[config.mk]
export PLATFORM = ihp-sg13g2
export DESIGN_NAME = int_sched
export DESIGN_NICKNAME = d
export VERILOG_FILES = /design/src/rtl/int_sched.sv
export SDC_FILE = /design/constraint.sdc
export NUM_CORES = 1
export LEC_CHECK = 0
export BUFFER_PORTS_ARGS = -buffer_cell sg13g2_buf_2
export CORE_ASPECT_RATIO = 1.1
export CORE_MARGIN = 20
export CORE_UTILIZATION = 41
export CTS_BUF_LIST = sg13g2_buf_4 sg13g2_buf_8
export DETAILED_ROUTE_END_ITERATION = 16
export GPL_TIMING_DRIVEN = 0
export PLACE_DENSITY = 0.63
export SLEW_MARGIN = 20
export SYNTH_ARGS = -nofsm -noshare
export SYNTH_HDL_FRONTEND = slang
export SYNTH_SLANG_ARGS = --single-unit
[constraint.sdc]
create_clock -name clk -period 1.85 [get_ports clk]
set_input_delay 0.37 -clock clk [delete_from_list [all_inputs] [get_ports clk]]
set_output_delay 0.37 -clock clk [all_outputs]
set_load 0.02 [all_outputs]
[src/rtl/int_sched.sv]
// Fixed-priority interrupt scheduler for the PicoBlaze I/O subsystem.
// Latches source edges, arbitrates lowest index first and sequences the CPU handshake.
module int_sched #(
  parameter int         NSRC      = 4,
  parameter logic [7:0] ADDR_MASK = 8'h10,
  parameter logic [7:0] ADDR_PEND = 8'h11,
  parameter logic [7:0] ADDR_STAT = 8'h12,
  parameter logic [7:0] ADDR_EOI  = 8'h13
) (
  input  logic            clk,
  input  logic            rst,
  input  logic [7:0]      address,
  input  logic [7:0]      value_in,
  input  logic            wen,
  input  logic            ren,
  output logic [7:0]      port_out,
  input  logic [NSRC-1:0] irq_src,
  output logic [NSRC-1:0] src_ack,
  output logic            interrupt,
  input  logic            interrupt_ack
);
  typedef enum logic [1:0] {IDLE, ASSERT, SERVICE} state_t;

  state_t          state_q;
  logic [NSRC-1:0] mask_q, pend_q, irqd_q, ack_q;
  logic [NSRC-1:0] pend_d, elig, grant_oh, wr_clr;
  logic [2:0]      cur_id_q, next_id;
  logic            int_q, grant;
  logic [7:0]      port_q, stat, vin_unused;

  assign vin_unused = value_in;
  assign elig       = pend_q & mask_q;
  assign grant      = (state_q == ASSERT) && interrupt_ack;
  assign wr_clr     = (wen && address == ADDR_PEND) ? value_in[NSRC-1:0] : '0;
  // Set is OR'ed in last so a new edge survives a same-cycle clear.
  assign pend_d     = (pend_q & ~(wr_clr | grant_oh)) | (irq_src & ~irqd_q);
  assign stat       = {state_q != IDLE, int_q, 3'b000, cur_id_q};

  always_comb begin
    next_id = '0;
    for (int i = NSRC-1; i >= 0; i--)
      if (elig[i]) next_id = 3'(i);
  end

  always_comb begin
    grant_oh = '0;
    for (int i = 0; i < NSRC; i++)
      grant_oh[i] = grant && (cur_id_q == 3'(i));
  end

  always_ff @(posedge clk) begin
    if (rst) begin
      state_q  <= IDLE;
      mask_q   <= '0;
      pend_q   <= '0;
      irqd_q   <= '0;
      ack_q    <= '0;
      cur_id_q <= '0;
      int_q    <= 1'b0;
      port_q   <= '0;
    end else begin
      irqd_q <= irq_src;
      pend_q <= pend_d;
      ack_q  <= '0;
      if (wen && address == ADDR_MASK) mask_q <= value_in[NSRC-1:0];
      if (ren) begin
        if (address == ADDR_MASK)      port_q <= 8'(mask_q);
        else if (address == ADDR_PEND) port_q <= 8'(pend_q);
        else if (address == ADDR_STAT) port_q <= stat;
      end
      case (state_q)
        IDLE: if (|elig) begin
          cur_id_q <= next_id;
          int_q    <= 1'b1;
          state_q  <= ASSERT;
        end
        ASSERT: if (interrupt_ack) begin
          int_q   <= 1'b0;
          ack_q   <= grant_oh;
          state_q <= SERVICE;
        end
        SERVICE: if (wen && address == ADDR_EOI) state_q <= IDLE;
        default: state_q <= IDLE;
      endcase
    end
  end

  assign port_out  = port_q;
  assign src_ack   = ack_q;
  assign interrupt = int_q;
endmodule

==> flow_metrics.env, run 1 <==
export IMPL_power_switching_share_pct=15.0
export IMPL_hold_viol_final=0
export IMPL_max_slew_margin_pct=85.9
export IMPL_final_antenna_net_count=0
export IMPL_tns_ns=0
export IMPL_p_leak_nw=166
export IMPL_wl_metal2_um=2840
export IMPL_worstSetupPathType="primary input to flop"
export IMPL_synth_most_common_cell="dfrbpq_1"
export IMPL_postSynthAreaPerCell_um2=16.5
export IMPL_cts_resized_gates=0
export IMPL_clk_latency_ns=0.20
export IMPL_synthFlopType="dfrbpq_1"
export IMPL_pin_count=38
export IMPL_n_fill_cell=332
export IMPL_power_mw=1.10
export IMPL_worst_path_buf_inv=2
export IMPL_clock_power_share_pct=20.4
export IMPL_gp_congestion=0.494
export IMPL_grt_max_degree=9
export IMPL_worst_setup_path_end_kind="flop"
export IMPL_worstReg2RegStart="state_q[1]"
export IMPL_ys_warn_count=1
export IMPL_cts_root_buf="buf_4"
export IMPL_comb_power_share_pct=6.3
export IMPL_ir_drop_mv=3.41
export IMPL_drt_total_wl_um=4780
export IMPL_drv_fanout=0
export IMPL_seq_power_share_pct=73.3
export IMPL_route_detailed_drc=0
export IMPL_initial_core_util_pct=44.3
export IMPL_port_buffers=28
export IMPL_whs_path_depth=2
export IMPL_arrival_ns=1.26
export IMPL_htreeDepth=2
export IMPL_crit_slowest_cell="nor4_2"
export IMPL_syn_inst=149
export IMPL_diodes=0
export IMPL_wl_per_cell_um=22.1
export IMPL_fin_nets=242
export IMPL_die_area_mm2=0.0138
export IMPL_max_freq_ghz=0.842
export IMPL_tap_cells=0
export IMPL_drive_gt1_share_pct=18.1
export IMPL_setup_viol=0
export IMPL_ctsHoldBuffers=0
export IMPL_grt_pass1_wl_um=7530
export IMPL_area_growth_pct=23.2
export IMPL_rows=20
export IMPL_hp_class="flop to flop"
export IMPL_syn_area_mm2=0.00246
export IMPL_critPathTopFamily="simple AND/OR/NAND/NOR gates"
export IMPL_wl_metal4_um=40
export IMPL_p_per_area_mw_per_mm2=363
export IMPL_cts_made_buffers=5
export IMPL_worstPathMaxFanout=8
export IMPL_clkTransAtPathRegs_ns=0.05
export IMPL_track_usage_pct=5.13
export IMPL_synth_top_area_share_pct=53.8
export IMPL_clock_skew_ns=0.00343
export IMPL_post_route_min_period_ns=1.19
export IMPL_place_inst=210
export IMPL_ys_ff_latch=27
export IMPL_drv_slew=0
export IMPL_clock_sinks=27
export IMPL_worst_endpoint_required_ns=1.92
export IMPL_top_layer="Metal4"
export IMPL_cts_buffer_depth=2
export IMPL_vias=1157
export IMPL_ys_types=26
export IMPL_crit_chain="buf_2, or4_1, buf_4, nor4_2, nand2b_1, a21oi_1"
export IMPL_cpPeakStageDelay_ns=0.31
export IMPL_cts_setup_buffers=0
export IMPL_grt_overflow=0
export IMPL_drt_iter0_markers=67
export IMPL_wl_metal3_um=1900
export IMPL_hp_start="port_out[6]"
export IMPL_core_area_mm2=0.00555
export IMPL_yosysSeqAreaShare_pct=53.8
export IMPL_cts_tree="built"
export IMPL_die_x_um=114
export IMPL_dr_pass1_iters=4
export IMPL_layout_cells_non_filler=216
export IMPL_internal_power_mw=0.934
export IMPL_yosys_top_cells_count="dfrbpq_1, a21oi_1, nand2b_1"
export IMPL_grt_pass1_vias=1253
export IMPL_power_switching_mw=0.165
export IMPL_r2r_end="pend_q[2]"
export IMPL_startpoint_type="primary input"
export IMPL_worst_pin_slew_ns=0.353
export IMPL_whs_endpoint="port_out[6]"
export IMPL_reg2reg_slack_ns=0.82
export IMPL_grt_antenna_before_repair=0
export IMPL_dp_hpwl_um=3930
export IMPL_netlist_top_cell_by_area="dfrbpq_1"
export IMPL_ys_top_cells_by_area="dfrbpq_1, a21oi_1, nand2b_1, nor2b_1, o21ai_1"
export IMPL_reg2reg_depth=6
export IMPL_die_h_um=121
export IMPL_viasPerCell=5.36
export IMPL_status="complete, no violations"
export IMPL_timing_final_crit_share_pct=64.2
export IMPL_max_cap_viol_count=0
export IMPL_grt_setup_unrepaired="false"
## layout make-up
cell class,count,area [um^2],share of cell area (%)
Multi-Input combinational cell,100,987,32.6
Clock buffer,5,72.6,2.39
Tie cell,29,210,6.94
Clock inverter,1,5.44,0.180
Timing Repair Buffer,34,298,9.81
Inverter,10,54.4,1.80
Buffer,10,81.6,2.69
Sequential cell,27,1320,43.6
## logic make-up (layout without fill, tap and decap cells)
family / Yosys count / in the layout / share of synthesized area, %
flip-flops: 27 / 27 / 53.8
AO/OA/AOI/OAI: 34 / 34 / 14.0
multiplexers: 2 / 2 / 1.48
AND/OR/NAND/NOR: 64 / 64 / 24.6
buffers and inverters: 20 / 60 / 5.53
other: 2 / 29 / 0.590
## how the worst max path moves through the flow
stage                     from     endpoint  slack (ns)  depth (start not counted)
finish              address[6]    mask_q[2]        0.66                          6
global route        address[7]    mask_q[2]        0.62                          6
CTS                 address[6]    mask_q[2]        0.68                          6
detailed placement  address[6]    mask_q[2]        0.46                          6
global placement    address[6]    mask_q[2]        0.49                          6
floorplan           address[6]  port_out[2]        0.66                          5
## layer usage
| layer | track usage, % | vias up |
|---|---|---|
| Metal1 | - | 635 |
| Metal2 | 13.6 | 510 |
| Metal3 | 7.67 | 12 |
| Metal4 | 0 | 0 |
| Metal5 | 0 | - |
## flip-flops by register name (all words and copies together), names as in the netlist
| name | flops |
|---|---|
| cur_id_q | 2 |
| state_q | 2 |
| irqd_q | 4 |
| src_ack | 4 |
| interrupt | 1 |
| port_out | 6 |
| mask_q | 4 |
| pend_q | 4 |
## worst min-delay path: cells and delay by family, from the launching register on
kind	cells	cell delay, ns
AND/OR/NAND/NOR	1	0.03
AO/OA/AOI/OAI	1	0.05
flip-flops	1	0.19
## power groups by stage
stage	clock, mW	combinational (mW)	sequential (mW)
2_1_floorplan	0	0.0426	0.815
3_3_place_gp	0	0.0623	0.816
3_5_place_dp	0	0.0675	0.817
4_1_cts	0.233	0.0675	0.806
5_1_grt	0.258	0.0770	0.805
6_report	0.224	0.0692	0.806
## cell usage in the layout, fill, tap and decap left out
cell type,Yosys,final
a21o_1,1,1
a21oi_1,14,14
a221oi_1,4,4
a22oi_1,6,6
and2_1,2,2
buf_1,8,14
buf_2,1,29
buf_4,1,6
dfrbpq_1,27,27
inv_1,10,11
mux2_1,2,2
nand2_1,10,10
nand2b_1,14,14
nand3_1,3,3
nand3b_1,3,3
nor2_1,6,6
nor2b_1,10,10
nor3_1,7,7
nor4_2,2,2
o21ai_1,9,9
or2_1,4,4
or3_2,1,1
or4_1,1,1
or4_2,1,1
tiehi,1,27
tielo,1,2
## through the flow
step	util, %	setup slack [ns]	hold slack [ns]	area (um^2)
2_1_floorplan	-	0.657	0.293	2660
3_3_place_gp	52.4	0.488	0.285	2910
3_5_place_dp	53.2	0.460	0.289	2950
4_1_cts	54.6	0.678	0.304	3030
5_1_grt	54.6	0.617	0.315	3030
6_report	54.6	0.662	0.303	3030
No activity file was read; power rests on OpenSTA's default activity.
==> run 2, diff against run 1 <==
PLACE_DENSITY = 0.65   (was 0.63)
clock period = 1 ns   (was 1.85 ns; I/O delays follow)
==> run 2 against run 1 <==
Flip-flop and latch count did not move; worst setup slack got worse by 0.61 ns; sequential power rose by 85%; wire length rose by 1.3%; register-to-register slack got worse by 0.74 ns; combinational power rose by 89%; hold slack got worse by 0.13 ns; die area did not move; critical path depth rose by 1.
==> flow_metrics.env, run 2 (synthesis gave the netlist of run 1 again) <==
export IMPL_clock_skew_ns=0.00724
export IMPL_pin_count=38
export IMPL_p_leak_nw=164
export IMPL_track_usage_pct=5.10
export IMPL_cts_buffer_depth=2
export IMPL_setup_viol=0
export IMPL_worstPathMaxFanout=8
export IMPL_worst_pin_slew_ns=0.261
export IMPL_status="complete, no violations"
export IMPL_clock_sinks=27
export IMPL_drv_slew=0
export IMPL_wl_metal2_um=2780
export IMPL_area_growth_pct=26.2
export IMPL_dr_pass1_iters=4
export IMPL_htreeDepth=2
export IMPL_timing_final_crit_share_pct=94.9
export IMPL_hp_start="irq_src[0]"
export IMPL_cts_made_buffers=5
export IMPL_viasPerCell=5.34
export IMPL_grt_max_degree=9
export IMPL_max_freq_ghz=1.05
export IMPL_worstReg2RegStart="state_q[1]"
export IMPL_arrival_ns=1.02
export IMPL_top_layer="Metal4"
export IMPL_grt_setup_unrepaired="false"
export IMPL_startpoint_type="primary input"
export IMPL_worst_endpoint_required_ns=1.07
export IMPL_rows=20
export IMPL_reg2reg_slack_ns=0.08
export IMPL_wl_per_cell_um=22.2
export IMPL_power_mw=2.03
export IMPL_tap_cells=0
export IMPL_die_x_um=114
export IMPL_drt_total_wl_um=4850
export IMPL_hold_viol_final=0
export IMPL_grt_antenna_before_repair=0
export IMPL_wl_metal4_um=83
export IMPL_fin_nets=244
export IMPL_clk_latency_ns=0.20
export IMPL_p_per_area_mw_per_mm2=654
export IMPL_largest_reg_flops=6
export IMPL_route_detailed_drc=0
export IMPL_diodes=0
export IMPL_gp_congestion=0.489
export IMPL_post_route_min_period_ns=0.949
export IMPL_tns_ns=0
export IMPL_ir_drop_mv=4.13
export IMPL_cts_tree="built"
export IMPL_port_buffers=28
export IMPL_layout_commonest_cell="buf_2"
export IMPL_final_antenna_net_count=0
export IMPL_layout_common_cells="buf_2, tiehi, dfrbpq_1"
export IMPL_max_cap_viol_count=0
export IMPL_ctsHoldBuffers=0
export IMPL_drv_fanout=0
export IMPL_core_area_mm2=0.00555
export IMPL_initial_core_util_pct=44.3
export IMPL_hp_class="primary input to flop"
export IMPL_grt_overflow=0
export IMPL_max_slew_margin_pct=89.6
export IMPL_vias=1164
export IMPL_die_area_mm2=0.0138
export IMPL_drive_gt1_share_pct=21.6
export IMPL_clkTransAtPathRegs_ns=0.05
export IMPL_grt_pass1_wl_um=7440
export IMPL_worst_setup_path_end_kind="flop"
export IMPL_startpoint="rst"
export IMPL_worstSetupPathType="primary input to flop"
export IMPL_grt_pass1_vias=1158
export IMPL_drt_iter0_markers=81
export IMPL_cts_root_buf="buf_4"
export IMPL_dp_hpwl_um=3890
export IMPL_die_h_um=121
export IMPL_wl_metal3_um=1990
run 2: critical path, stage by stage:
cell and delay (ns):
buf_1 0.09, buf_2 0.14, buf_1 0.11, buf_2 0.13, buf_1 0.13, buf_2 0.16
a221oi_1 0.06
run 2: repair_timing:
item                       in CTS  in global routing
setup endpoints to repair      12                  8
setup buffers                   0                  2
pin swaps                       0                  4
resized for setup               4                  4
run 2: final cells by class:
cell class / instances / area [um^2]
Buffer: 10 / 107
Clock buffer: 5 / 72.6
Clock inverter: 1 / 5.44
Fill cell: 323 / 2450
Inverter: 10 / 54.4
Multi-Input combinational cell: 100 / 987
Sequential cell: 27 / 1330
Tie cell: 29 / 210
Timing Repair Buffer: 36 / 341
run 2: power by group:
| part | internal [mW] | switching (mW) |
|---|---|---|
| Sequential | 1.48 | 0.0101 |
| Combinational | 0.0612 | 0.0700 |
| Clock | 0.188 | 0.219 |
run 2: stage by stage:
stage               area (um^2)  cells  hold WS [ns]  utilization [%]  setup WS [ns]
floorplan                  2680    176         0.293                -        -0.0155
global placement           2930    204         0.285             52.8         -0.176
detailed placement         2980    210         0.286             53.6         -0.342
CTS                        3060    216         0.163             55.2         0.0103
global route               3100    218         0.159             55.9       0.000147
finish                     3100    218         0.172             55.9         0.0505
run 2: worst paths after layout:
check                 to  cells after the start
max          port_out[3]                      7
min            irqd_q[0]                      2
max reg2reg    pend_q[1]                      6
min reg2reg  port_out[6]                      2
run 2: routing by layer:
layer	GRT usage, %	up-vias
Metal1	-	636
Metal2	13.5	512
Metal3	7.62	16
Metal4	0.0353	0
Metal5	0	-
